## config.mk

```make
export PLATFORM = ihp-sg13g2
export DESIGN_NAME = wash_sequencer_flat
export DESIGN_NICKNAME = d
export VERILOG_FILES = /design/src/rtl/wash_sequencer_pkg.sv /design/src/rtl/wash_sequencer_if.sv /design/src/rtl/wash_sequencer_tick_gen.sv /design/src/rtl/wash_sequencer.sv /design/src/flat_wrapper.sv
export SDC_FILE = /design/constraint.sdc
export NUM_CORES = 1
export LEC_CHECK = 0
export BUFFER_PORTS_ARGS = -buffer_cell sg13g2_buf_2
export CELL_PAD_IN_SITES_DETAIL_PLACEMENT = 1
export CELL_PAD_IN_SITES_GLOBAL_PLACEMENT = 1
export CORE_MARGIN = 17
export CORE_UTILIZATION = 44
export CTS_BUF_LIST = sg13g2_buf_16
export CTS_CLUSTER_DIAMETER = 30
export DETAILED_ROUTE_END_ITERATION = 8
export PLACE_DENSITY = 0.77
export SYNTH_ARGS = -nofsm -noshare
export SYNTH_HDL_FRONTEND = slang
export SYNTH_HIERARCHICAL = 1
export SYNTH_SLANG_ARGS = --single-unit
```

## constraint.sdc

```tcl
create_clock -name clk -period 5.5 [get_ports clk]
set_clock_uncertainty 0.15 [all_clocks]
set_input_delay 0.825 -clock clk [delete_from_list [all_inputs] [get_ports clk]]
set_output_delay 0.825 -clock clk [all_outputs]
set_load 0.05 [all_outputs]
```

## src/rtl/wash_sequencer_pkg.sv

```systemverilog
// Shared encodings for the wash sequencer: phase codes, action codes and
// the per-mode wash/rinse/spin durations in seconds (index = load mode).
package wash_pkg;

    typedef enum logic [2:0] {
        PH_IDLE  = 3'd0,
        PH_WASH  = 3'd1,
        PH_RINSE = 3'd2,
        PH_SPIN  = 3'd3,
        PH_DONE  = 3'd4
    } phase_t;

    localparam logic [3:0] ACT_NONE     = 4'd0;
    localparam logic [3:0] ACT_ROTATE   = 4'd1;
    localparam logic [3:0] ACT_STEW     = 4'd2;
    localparam logic [3:0] ACT_FILL     = 4'd3;
    localparam logic [3:0] ACT_DRAIN    = 4'd4;
    localparam logic [3:0] ACT_FWD_SPIN = 4'd5;
    localparam logic [3:0] ACT_REV_SPIN = 4'd6;
    localparam logic [3:0] ACT_DONE     = 4'd10;

    // Width of the in-phase second counter and of the duration constants.
    localparam int DW = 5;

    localparam logic [DW-1:0] WASH_DUR  [4] = '{5'd0,  5'd10, 5'd15, 5'd20};
    localparam logic [DW-1:0] RINSE_DUR [4] = '{5'd0,  5'd10, 5'd15, 5'd20};
    localparam logic [DW-1:0] SPIN_DUR  [4] = '{5'd15, 5'd10, 5'd15, 5'd20};

    // Length of the given phase for the given load mode.
    function automatic logic [DW-1:0] phase_dur(phase_t ph, logic [1:0] m);
        logic [DW-1:0] d;
        case (ph)
            PH_WASH:  d = WASH_DUR[m];
            PH_RINSE: d = RINSE_DUR[m];
            PH_SPIN:  d = SPIN_DUR[m];
            default:  d = '0;
        endcase
        return d;
    endfunction

    // Action shown to the LEDs for a phase and its elapsed seconds.
    function automatic logic [3:0] action_for(phase_t ph, logic [DW-1:0] s);
        logic [DW-1:0] m3;
        logic [3:0]    a;
        m3 = s % DW'(3);
        case (ph)
            PH_WASH:  a = s[0] ? ACT_STEW : ACT_ROTATE;
            PH_RINSE: begin
                case (m3)
                    DW'(0):  a = ACT_FILL;
                    DW'(1):  a = ACT_ROTATE;
                    default: a = ACT_DRAIN;
                endcase
            end
            PH_SPIN: begin
                case (s[1:0])
                    2'd0:    a = ACT_FWD_SPIN;
                    2'd2:    a = ACT_REV_SPIN;
                    default: a = ACT_DRAIN;
                endcase
            end
            PH_DONE:  a = ACT_DONE;
            default:  a = ACT_NONE;
        endcase
        return a;
    endfunction

endpackage

```

## src/rtl/wash_sequencer_if.sv

```systemverilog
// Panel-to-sequencer-to-display bundle.
// Handshake: start is a one-cycle strobe with no ready; it is taken only on a
// clock edge where on=1 and the sequencer sits in IDLE or DONE, otherwise it
// is dropped. mode/rinse_n are sampled on that same edge. All display
// outputs are registered levels.
interface wash_sequencer_if #(
    parameter int TW           = 8,
    parameter int WATER_LEVELS = 8
);
    logic                    on;
    logic                    start;
    logic [1:0]              mode;
    logic [1:0]              rinse_n;
    logic [2:0]              phase;
    logic [3:0]              action;
    logic [TW-1:0]           remain;
    logic [3:0]              bcd_tens;
    logic [3:0]              bcd_ones;
    logic [WATER_LEVELS-1:0] water;
    logic [1:0]              rinse_idx;
    logic                    done;

    modport master (
        output on, start, mode, rinse_n,
        input  phase, action, remain, bcd_tens, bcd_ones, water, rinse_idx, done
    );

    modport slave (
        input  on, start, mode, rinse_n,
        output phase, action, remain, bcd_tens, bcd_ones, water, rinse_idx, done
    );
endinterface

```

## src/rtl/wash_sequencer_tick_gen.sv

```systemverilog
// wash_tick_gen: one-second prescaler. Emits a tick on the last cycle of a
// second and reports the water level k the prescaler will hold after the
// coming edge, so the top can register water aligned with the prescaler.
module wash_tick_gen #(
    parameter  int TICK_CYCLES  = 100_000_000,
    parameter  int WATER_LEVELS = 8,
    localparam int PW           = (TICK_CYCLES > 1) ? $clog2(TICK_CYCLES) : 1,
    localparam int KW           = $clog2(WATER_LEVELS + 1)
) (
    input  logic          clk,
    input  logic          rst,
    input  logic          i_en,
    input  logic          i_clr,
    output logic          o_tick,
    output logic [KW-1:0] o_k_next
);
    localparam int STEP = TICK_CYCLES / WATER_LEVELS;

    logic [PW-1:0] r_presc;
    logic [PW-1:0] w_presc_next;
    logic          w_wrap;
    int unsigned   w_k_raw;

    assign w_wrap = (r_presc == PW'(TICK_CYCLES - 1));
    assign o_tick = i_en && !i_clr && w_wrap;

    // Next prescaler value: clear wins, then count with wrap, else hold.
    always_comb begin
        w_presc_next = r_presc;
        if (i_clr)
            w_presc_next = '0;
        else if (i_en)
            w_presc_next = w_wrap ? '0 : r_presc + PW'(1);
    end

    // Water level of the next prescaler value, clamped to the thermometer width.
    always_comb begin
        w_k_raw = 32'(w_presc_next) / 32'(STEP);
        if (w_k_raw > 32'(WATER_LEVELS))
            w_k_raw = 32'(WATER_LEVELS);
    end
    assign o_k_next = KW'(w_k_raw);

    // Prescaler register.
    always_ff @(posedge clk or negedge rst) begin
        if (!rst)
            r_presc <= '0;
        else
            r_presc <= w_presc_next;
    end
endmodule

```

## src/rtl/wash_sequencer.sv

```systemverilog
// wash_sequencer: wash / N rinse / spin program sequencer with pause and
// restart. Optional feature macro WASH_SEQ_ABORT_EN: when defined, a start
// taken while running aborts straight back to IDLE.
module wash_sequencer
    import wash_pkg::*;
#(
    parameter int TICK_CYCLES  = 100_000_000,
    parameter int WATER_LEVELS = 8,
    parameter int TW           = 8
) (
    input  logic            clk,
    input  logic            rst,
    wash_sequencer_if.slave bus
);
    localparam int KW = $clog2(WATER_LEVELS + 1);

    phase_t                  r_phase, w_nxt_phase;
    logic [DW-1:0]           r_s, w_nxt_s;
    logic [TW-1:0]           r_remain, w_nxt_remain;
    logic [1:0]              r_rinse_idx, w_nxt_rinse_idx;
    logic [1:0]              r_mode, r_rinse_n;
    logic [3:0]              r_action, w_nxt_action;
    logic [WATER_LEVELS-1:0] r_water, w_nxt_water;
    logic [3:0]              r_bcd_tens, r_bcd_ones, w_nxt_tens, w_nxt_ones;
    logic                    r_done;
    logic                    w_running, w_start_ok, w_abort, w_tick;
    logic [KW-1:0]           w_k_next, w_fill_n;
    logic [1:0]              w_rn_eff;
    logic [TW-1:0]           w_total;

    assign w_running  = (r_phase == PH_WASH) || (r_phase == PH_RINSE) || (r_phase == PH_SPIN);
    assign w_start_ok = bus.on && bus.start && ((r_phase == PH_IDLE) || (r_phase == PH_DONE));
`ifdef WASH_SEQ_ABORT_EN
    assign w_abort    = bus.on && bus.start && w_running;
`else
    assign w_abort    = 1'b0;
`endif

    // Program length for the mode/rinse count presented with the start strobe.
    assign w_rn_eff = (bus.rinse_n == 2'd0) ? 2'd1 : bus.rinse_n;
    assign w_total  = TW'(WASH_DUR[bus.mode]) + TW'(RINSE_DUR[bus.mode]) * TW'(w_rn_eff)
                    + TW'(SPIN_DUR[bus.mode]);

    wash_tick_gen #(
        .TICK_CYCLES  (TICK_CYCLES),
        .WATER_LEVELS (WATER_LEVELS)
    ) u_tick (
        .clk      (clk),
        .rst      (rst),
        .i_en     (w_running && bus.on),
        .i_clr    (w_start_ok || w_abort),
        .o_tick   (w_tick),
        .o_k_next (w_k_next)
    );

    // State register: phase FSM, counters, latched settings and registered outputs.
    always_ff @(posedge clk or negedge rst) begin
        if (!rst) begin
            r_phase     <= PH_IDLE;
            r_s         <= '0;
            r_remain    <= '0;
            r_rinse_idx <= '0;
            r_mode      <= '0;
            r_rinse_n   <= 2'd1;
            r_action    <= ACT_NONE;
            r_water     <= '0;
            r_bcd_tens  <= '0;
            r_bcd_ones  <= '0;
            r_done      <= 1'b0;
        end else begin
            r_phase     <= w_nxt_phase;
            r_s         <= w_nxt_s;
            r_remain    <= w_nxt_remain;
            r_rinse_idx <= w_nxt_rinse_idx;
            r_action    <= w_nxt_action;
            r_water     <= w_nxt_water;
            r_bcd_tens  <= w_nxt_tens;
            r_bcd_ones  <= w_nxt_ones;
            r_done      <= (w_nxt_phase == PH_DONE);
            if (w_start_ok) begin
                r_mode    <= bus.mode;
                r_rinse_n <= w_rn_eff;
            end
        end
    end

    // Next state: start loads a fresh program, abort empties it, a tick
    // advances the second counters and moves on when a phase runs out.
    always_comb begin
        w_nxt_phase     = r_phase;
        w_nxt_s         = r_s;
        w_nxt_remain    = r_remain;
        w_nxt_rinse_idx = r_rinse_idx;
        if (w_start_ok) begin
            w_nxt_s      = '0;
            w_nxt_remain = w_total;
            if (WASH_DUR[bus.mode] != '0)
                w_nxt_phase = PH_WASH;
            else if (RINSE_DUR[bus.mode] != '0)
                w_nxt_phase = PH_RINSE;
            else if (SPIN_DUR[bus.mode] != '0)
                w_nxt_phase = PH_SPIN;
            else
                w_nxt_phase = PH_DONE;
            w_nxt_rinse_idx = (w_nxt_phase == PH_RINSE) ? 2'd1 : 2'd0;
        end else if (w_abort) begin
            w_nxt_phase     = PH_IDLE;
            w_nxt_s         = '0;
            w_nxt_remain    = '0;
            w_nxt_rinse_idx = '0;
        end else if (w_tick) begin
            w_nxt_remain = r_remain - TW'(1);
            if (r_s + DW'(1) == phase_dur(r_phase, r_mode)) begin
                w_nxt_s = '0;
                if (r_phase == PH_WASH && RINSE_DUR[r_mode] != '0) begin
                    w_nxt_phase     = PH_RINSE;
                    w_nxt_rinse_idx = 2'd1;
                end else if (r_phase == PH_RINSE && r_rinse_idx < r_rinse_n) begin
                    w_nxt_rinse_idx = r_rinse_idx + 2'd1;
                end else begin
                    w_nxt_rinse_idx = '0;
                    if (r_phase != PH_SPIN && SPIN_DUR[r_mode] != '0)
                        w_nxt_phase = PH_SPIN;
                    else
                        w_nxt_phase = PH_DONE;
                end
            end else begin
                w_nxt_s = r_s + DW'(1);
            end
        end
    end

    // Output decode from the next state so every output is a plain register.
    always_comb begin
        w_nxt_action = action_for(w_nxt_phase, w_nxt_s);
        w_fill_n     = '0;
        case (w_nxt_phase)
            PH_WASH:  w_fill_n = KW'(WATER_LEVELS);
            PH_RINSE: begin
                if (w_nxt_action == ACT_FILL)
                    w_fill_n = w_k_next;
                else if (w_nxt_action == ACT_DRAIN)
                    w_fill_n = KW'(WATER_LEVELS) - w_k_next;
                else
                    w_fill_n = KW'(WATER_LEVELS);
            end
            default:  w_fill_n = '0;
        endcase
        for (int i = 0; i < WATER_LEVELS; i++)
            w_nxt_water[i] = (i < int'(w_fill_n));
        if (w_nxt_remain > TW'(99)) begin
            w_nxt_tens = 4'd9;
            w_nxt_ones = 4'd9;
        end else begin
            w_nxt_tens = 4'(w_nxt_remain / TW'(10));
            w_nxt_ones = 4'(w_nxt_remain % TW'(10));
        end
    end

    assign bus.phase     = r_phase;
    assign bus.action    = r_action;
    assign bus.remain    = r_remain;
    assign bus.bcd_tens  = r_bcd_tens;
    assign bus.bcd_ones  = r_bcd_ones;
    assign bus.water     = r_water;
    assign bus.rinse_idx = r_rinse_idx;
    assign bus.done      = r_done;
endmodule

```

## src/flat_wrapper.sv

```systemverilog
// flat-port wrapper written by rule: the top's interface ports become plain ports
module wash_sequencer_flat import wash_pkg::*;
#(
    parameter int TICK_CYCLES  = 100_000_000,
    parameter int WATER_LEVELS = 8,
    parameter int TW           = 8
)
  (clk, rst, bus_on, bus_start, bus_mode, bus_rinse_n, bus_phase, bus_action, bus_remain, bus_bcd_tens, bus_bcd_ones, bus_water, bus_rinse_idx, bus_done);
  wash_sequencer_if #(.TW(TW), .WATER_LEVELS(WATER_LEVELS)) bus_i ();
  input  logic clk;
  input  logic rst;
  input wire logic [$bits(bus_i.on)-1:0] bus_on;
  input wire logic [$bits(bus_i.start)-1:0] bus_start;
  input wire logic [$bits(bus_i.mode)-1:0] bus_mode;
  input wire logic [$bits(bus_i.rinse_n)-1:0] bus_rinse_n;
  output wire logic [$bits(bus_i.phase)-1:0] bus_phase;
  output wire logic [$bits(bus_i.action)-1:0] bus_action;
  output wire logic [$bits(bus_i.remain)-1:0] bus_remain;
  output wire logic [$bits(bus_i.bcd_tens)-1:0] bus_bcd_tens;
  output wire logic [$bits(bus_i.bcd_ones)-1:0] bus_bcd_ones;
  output wire logic [$bits(bus_i.water)-1:0] bus_water;
  output wire logic [$bits(bus_i.rinse_idx)-1:0] bus_rinse_idx;
  output wire logic [$bits(bus_i.done)-1:0] bus_done;
  assign bus_i.on = bus_on;
  assign bus_i.start = bus_start;
  assign bus_i.mode = bus_mode;
  assign bus_i.rinse_n = bus_rinse_n;
  assign bus_phase = bus_i.phase;
  assign bus_action = bus_i.action;
  assign bus_remain = bus_i.remain;
  assign bus_bcd_tens = bus_i.bcd_tens;
  assign bus_bcd_ones = bus_i.bcd_ones;
  assign bus_water = bus_i.water;
  assign bus_rinse_idx = bus_i.rinse_idx;
  assign bus_done = bus_i.done;
  wash_sequencer #(.TICK_CYCLES(TICK_CYCLES), .WATER_LEVELS(WATER_LEVELS), .TW(TW)) u_core (.clk(clk), .rst(rst), .bus(bus_i));
endmodule
```

; Yosys cells after proc, flatten, opt, wreduce, memory -nomap -nowiden
; Cells that the tools add are included.
; W data, S select, Z words.
[totals]
ff_bits = 70
inputBits = 8
output_inout_bits = 34
wordCells = 128
[op_classes]
addsub = 7
multipliers = 1
n_div = 4
n_lt_le_gt_ge = 13
eq_ne = 16
mux = 49
n_bitwise = 2
n_reduce_logical = 24
[ops]
columns = operator, n
row1 = $mux W27, 3
row2 = $mux W5, 13
row3 = $bmux W5 S2, 4
row4 = $div A27 B24 Y32 const B, 1
row5 = $gt A32 B4 Y1 const B, 1
row6 = $add A27 B1 Y27 const B, 1
row7 = $eq A27 B27 Y1 const B, 1
row8 = $mux W3, 9
row9 = $mux W4, 5
row10 = $reduce_bool A5 Y1, 4
row11 = $lt A3 B4 Y1 const A, 4
row12 = $mux W8, 2
row13 = $pmux W4 S4, 1
row14 = $eq A3 B2 Y1 const B, 5
row15 = $mux W2, 7
row16 = $pmux W5 S2, 1
row17 = $add A5 B7 Y8, 1
row18 = $add A8 B5 Y8, 1
row19 = $div A8 B4 Y8 const B, 1
row20 = $gt A8 B7 Y1 const B, 1
row21 = $logic_and A1 B1 Y1, 8
row22 = $lt A1 B4 Y1 const A, 2
row23 = $lt A2 B4 Y1 const A, 2
row24 = $mod A8 B4 Y8 const B, 1
row25 = other kinds (29), 37

; Longest topological paths before layout
[logic_depth]
ltp_word = 21
mapped_depth = 39
mapped_depth_nobuf = 29

; Cells and area by module
; The synthesis kept the hierarchy.
[by_module_without_submodules]
columns = mod, instances, cells_each, area_per_inst_um2, seq_area_each_um2
row1 = wash_sequencer, 1, 457, 6079.9, 2057.5
row2 = wash_tick_gen, 1, 471, 5742.1, 1322.7

; Worst setup path before layout
; OpenSTA, ideal clock, no wires.
[synth_timing]
kind = in2reg
start = input port bus_start
end = register u_core.r_water[0] (netlist: u_core/bus.water[0])
arrival_ps = 5144
t_required_ps = 5222
path_slack_ps = 79
path_stages = 37
n_path_buf = 12
path_cell_list = nand3_1 > buf_1 > inv_1 > buf_1 > buf_2 > buf_1 > buf_1 > inv_1 > and3_1 > buf_1 > and4_1 > buf_2 > a21o_1 > buf_4 > a221oi_1 > a21oi_2 > a221oi_1 > o21ai_1 > buf_4 > nand3_1 > nand3_1 > or4_1 > a21o_2 > a21o_2 > a221oi_1 > buf_4 > mux2_1 > nand2b_1 > a21o_1 > a221oi_1 > buf_1 > nor3_1 > nor3_1 > a21o_1 > or3_1 > buf_2 > nand3_1
[synth_via]
word_cells_on_any_way = 33
[synth_rtl]
columns = element, line
row1 = "start, declared", flat_wrapper.sv:13  ; input wire logic [$bits(bus_i.start)-1:0] bus_start;
row2 = $logic_and A1 B1 Y1 (*) (2 in a row), wash_sequencer.sv:32  ; assign w_start_ok = bus.on && bus.start && ((r_phase == PH_IDLE) || (r_phase == PH_DONE));
row3 = named net u_core.w_start_ok, wash_sequencer.sv:26  ; logic w_running, w_start_ok, w_abort, w_tick;
row4 = $mux W27 (*), wash_sequencer_tick_gen.sv:30  ; if (i_clr)
row5 = named net u_core.u_tick.w_presc_next[15], wash_sequencer_tick_gen.sv:20  ; logic [PW-1:0] w_presc_next;
row6 = $div A27 B24 Y32 (*), wash_sequencer_tick_gen.sv:38  ; w_k_raw = 32'(w_presc_next) / 32'(STEP);
row7 = $gt A32 B4 Y1, wash_sequencer_tick_gen.sv:39  ; if (w_k_raw > 32'(WATER_LEVELS))
row8 = $mux W4 (*), wash_sequencer_tick_gen.sv:39
row9 = named net u_core.w_k_next[2], wash_sequencer.sv:27  ; logic [KW-1:0] w_k_next, w_fill_n;
row10 = $sub A4 B4 Y4, wash_sequencer.sv:143  ; w_fill_n = KW'(WATER_LEVELS) - w_k_next;
row11 = $mux W4, wash_sequencer.sv:142  ; else if (w_nxt_action == ACT_DRAIN)
row12 = $mux W4 (*), wash_sequencer.sv:140  ; if (w_nxt_action == ACT_FILL)
row13 = $pmux W4 S2 (*), wash_sequencer.sv:137  ; case (w_nxt_phase)
row14 = $lt A1 B4 Y1 (*), wash_sequencer.sv:150  ; w_nxt_water[i] = (i < int'(w_fill_n));
row15 = named net u_core.w_nxt_water[0], wash_sequencer.sv:23  ; logic [WATER_LEVELS-1:0] r_water, w_nxt_water;
row16 = "end signal, assigned", wash_sequencer.sv:76  ; r_water <= w_nxt_water;
row17 = "end, declared", wash_sequencer.sv:23
; The timed path passes the listed nets; every way through them passes the cells marked *.
; A chain may end at the register's enable or synchronous reset.

; Worst setup path in the final report
[layout_timing]
start = input port bus_on
end = register u_core.r_water[3] (netlist: u_core/bus.water[3])
[layout_via]
word_cells_on_any_way = 35
[layout_rtl]
columns = element, line
row1 = "start, declared", flat_wrapper.sv:12  ; input wire logic [$bits(bus_i.on)-1:0] bus_on;
row2 = $logic_and A1 B1 Y1 (on tied branches), "wash_sequencer.sv:50, wash_sequencer.sv:32"
row3 = $mux W27 or $logic_and A1 B1 Y1 (tied branches), "wash_sequencer_tick_gen.sv:32, wash_sequencer.sv:32"
row4 = $mux W27 (*), wash_sequencer_tick_gen.sv:30
row5 = named net u_core.u_tick.w_presc_next[22], wash_sequencer_tick_gen.sv:20
row6 = $div A27 B24 Y32 (*), wash_sequencer_tick_gen.sv:38
row7 = $gt A32 B4 Y1, wash_sequencer_tick_gen.sv:39
row8 = $mux W4 (*), wash_sequencer_tick_gen.sv:39
row9 = named net u_core.w_k_next[2], wash_sequencer.sv:27
row10 = $sub A4 B4 Y4, wash_sequencer.sv:143
row11 = $mux W4, wash_sequencer.sv:142
row12 = $mux W4 (*), wash_sequencer.sv:140
row13 = $pmux W4 S2 (*), wash_sequencer.sv:137
row14 = $lt A2 B4 Y1 (*), wash_sequencer.sv:150
row15 = named net u_core.w_nxt_water[3], wash_sequencer.sv:23
; Marked as above.

==> results.sh <==
export IMPL_status="finished with violations"
export IMPL_violations="max-fanout violations"
export IMPL_rows=42
export IMPL_p_per_area_nw_per_um2=184
export IMPL_yosysTopAreaCell="dfrbpq_1"
export IMPL_grt_pass1_wl_mm=47.0
export IMPL_seq_area_frac_synth=0.286
export IMPL_routed_wl_mm=30.0
export IMPL_setup_violations_final=0
export IMPL_overflow=0
export IMPL_cp_required_ps=5440
export IMPL_ys_ff_latch=69
export IMPL_syn_area_sq_um=11800
export IMPL_cp_arrival_ps=5230
export IMPL_wl_metal4_mm=1.31
export IMPL_crit_fanout=8
export IMPL_hold_viol=0
export IMPL_hp_class="reg -> reg"
export IMPL_ir_worst_vdd_mv=4.16
export IMPL_antenna_cells=0
export IMPL_synth_commonest_cells="o21ai_1, nor2_1, nand2_1"
export IMPL_clockBufferDepth=2
export IMPL_grt_antenna_before_repair=0
export IMPL_gp_congestion=0.490
export IMPL_ys_types=37
export IMPL_timing_final_crit_share=0.962
export IMPL_worst_path_buf_inv=10
export IMPL_grt_max_degree=17
export IMPL_syn_nets=936
export IMPL_nets=1070
export IMPL_wl_metal3_mm=12.5
export IMPL_cts_sinks=69
export IMPL_grt_pass1_vias=7210
export IMPL_cts_buffers=17
export IMPL_final_cell_area_sq_um=13500
export IMPL_grt_usage=0.102
export IMPL_coreArea_sq_um=25900
export IMPL_post_drt_wl_per_cell_um=28.1
export IMPL_cpPeakStageDelay_ps=190
export IMPL_vias=7199
export IMPL_dieArea_sq_um=39200
export IMPL_fp_dieH_um=198
export IMPL_wl_metal2_mm=16.2
export IMPL_worstSkewPairLatency_ps=220
export IMPL_die_x_um=198
export IMPL_tightest_slew_ps=526
export IMPL_cp_top_family="simple AND/OR/NAND/NOR gates"
export IMPL_slew_headroom=0.790
export IMPL_multi_input_area_sq_um=7490
export IMPL_synth_top_area_frac=0.286
export IMPL_yosysWarnings=5
export IMPL_dp_final_hpwl_mm=23.5
export IMPL_cp_start_kind="input port"
export IMPL_syn_inst=928
export IMPL_finalCriticalPeriod_ps=5290
export IMPL_cts_tree="done"
export IMPL_synth_flop_cell="dfrbpq_1"
export IMPL_htree_levels=4
export IMPL_cp_end_kind="register"
export IMPL_final_max_slew_viol_count=0
export IMPL_num_fill_cells=1914
export IMPL_avgSynthCellArea_sq_um=12.7
export IMPL_via_per_inst=6.72
export IMPL_synth_most_common_cell="o21ai_1"
export IMPL_drt_iter0_markers=453
export IMPL_fanout_violations=1
export IMPL_pin_count=42
export IMPL_dr_pass1_iters=5
export IMPL_cp_slowest_cell="or4_1"
export IMPL_critPathKind="in -> reg"
export IMPL_ant_nets=0
export IMPL_cts_root_buffer="buf_16"
export IMPL_synthTopCellsByArea="dfrbpq_1, o21ai_1, nor2_1, nand2_1, a21o_1"
export IMPL_fmax_mhz=189
export IMPL_path_clk_slew_ps=20
export IMPL_cellLeakagePower_uw=0.730
export IMPL_dp_cells=1019
export IMPL_drc_errors=0
export IMPL_nWellTaps=0
export IMPL_portBuffers=41
export IMPL_finalNonFillerCells=1071
export IMPL_initial_core_util=0.456
export IMPL_placed_cell_area_sq_um=12400
export IMPL_syn_to_final_growth_pct=14.0
export IMPL_drive_above_1_share=0.102
export IMPL_cts_hold_buf=0
export IMPL_maxCapViolCount=0
export IMPL_regArea_sq_um=3380
where the power goes:
group / switching, uW / total, uW / internal [uW]
clock network: 200 / 651 / 451
logic: 582 / 887 / 305
registers: 70.0 / 938 / 868
total: 852 / 2480 / 1620
registers in the layout, indices dropped and copies added, names as in the netlist:
name / cells
u_core/bus.bcd_tens: 4
u_core/bus.bcd_ones: 4
u_core/u_tick/r_presc: 27
u_core/bus.remain: 8
u_core/r_s: 5
u_core/bus.phase: 3
u_core/bus.rinse_idx: 2
u_core/r_mode: 2
u_core/bus.action: 4
u_core/bus.water: 8
u_core/r_rinse_n: 2
worst min-delay path: stages, from the launching register on:
cell	delay [ps]
dfrbpq_1	180
nand2_1	40
o21ai_1	40
final cells by class:
type / instances / share of cell area
clock buffer: 17 / 0.0572
clock inverter: 11 / 0.00444
inverter: 49 / 0.0201
multi-input combinational: 736 / 0.555
sequential: 69 / 0.251
timing repair buffer: 189 / 0.112
timing repair:
item	CTS	global route
resized for setup	0	24
setup endpoints to repair	0	8
setup buffers	0	24
layer usage:
layer   vias up  share of wire  track usage
Metal5        -              0            0
Metal4        0          0.044      0.00372
Metal3      213           0.42        0.151
Metal2     3382           0.54        0.266
Metal1     3604              -            -
cell usage in the layout (no fill, tap or decap), types with 26 or more instances in the layout:
| cell type | n |
|---|---|
| nand4_1 | 29 |
| buf_1 | 130 |
| and2_1 | 26 |
| a21o_1 | 33 |
| nor3_1 | 33 |
| nand3_1 | 46 |
| dfrbpq_1 | 69 |
| nor2_1 | 90 |
| o21ai_1 | 94 |
| nand2_1 | 86 |
| inv_1 | 58 |
| a21oi_1 | 46 |
| buf_2 | 54 |
worst paths after layout:
path,startpoint,to,slack [ps],depth (start not counted)
min reg2reg,u_core/r_rinse_n[1]$_DFFE_PN0P_,u_core/r_rinse_n[1]$_DFFE_PN0P_,150,2
max in group asynchronous,rst,u_core/u_tick/r_presc[4]$_DFF_PN0_,3550,5
max reg2reg,u_core/u_tick/r_presc[14]$_DFF_PN0_,u_core/bus.water[3]$_DFF_PN0_,430,30
max,bus_on,u_core/bus.water[3]$_DFF_PN0_,210,36
min,u_core/r_rinse_n[1]$_DFFE_PN0P_,u_core/r_rinse_n[1]$_DFFE_PN0P_,150,2
min in group asynchronous,rst,u_core/bus.bcd_ones[1]$_DFF_PN0_,660,1
metrics by stage:
step	hold WS [ps]	worst slack, ps	total power [uW]	TNS [ps]	utilization
floorplan	123	78.7	1590	0	-
global placement	141	73.4	1790	0	0.478
detailed placement	140	-170	1810	-1220	0.478
CTS	145	48.2	2470	0	0.510
global route	179	-46.2	2600	-264	0.520
finish	145	208	2480	0	0.520
kinds of logic after synthesis:
family,after synthesis,share of synthesized area
multiplexers,14,0.0216
AO/OA/AOI/OAI,225,0.200
XOR/XNOR,36,0.0442
flip-flops,69,0.286
AND/OR/NAND/NOR,461,0.362
buffers and inverters,123,0.0866
Note: power is estimated with default switching activity, not from simulation.
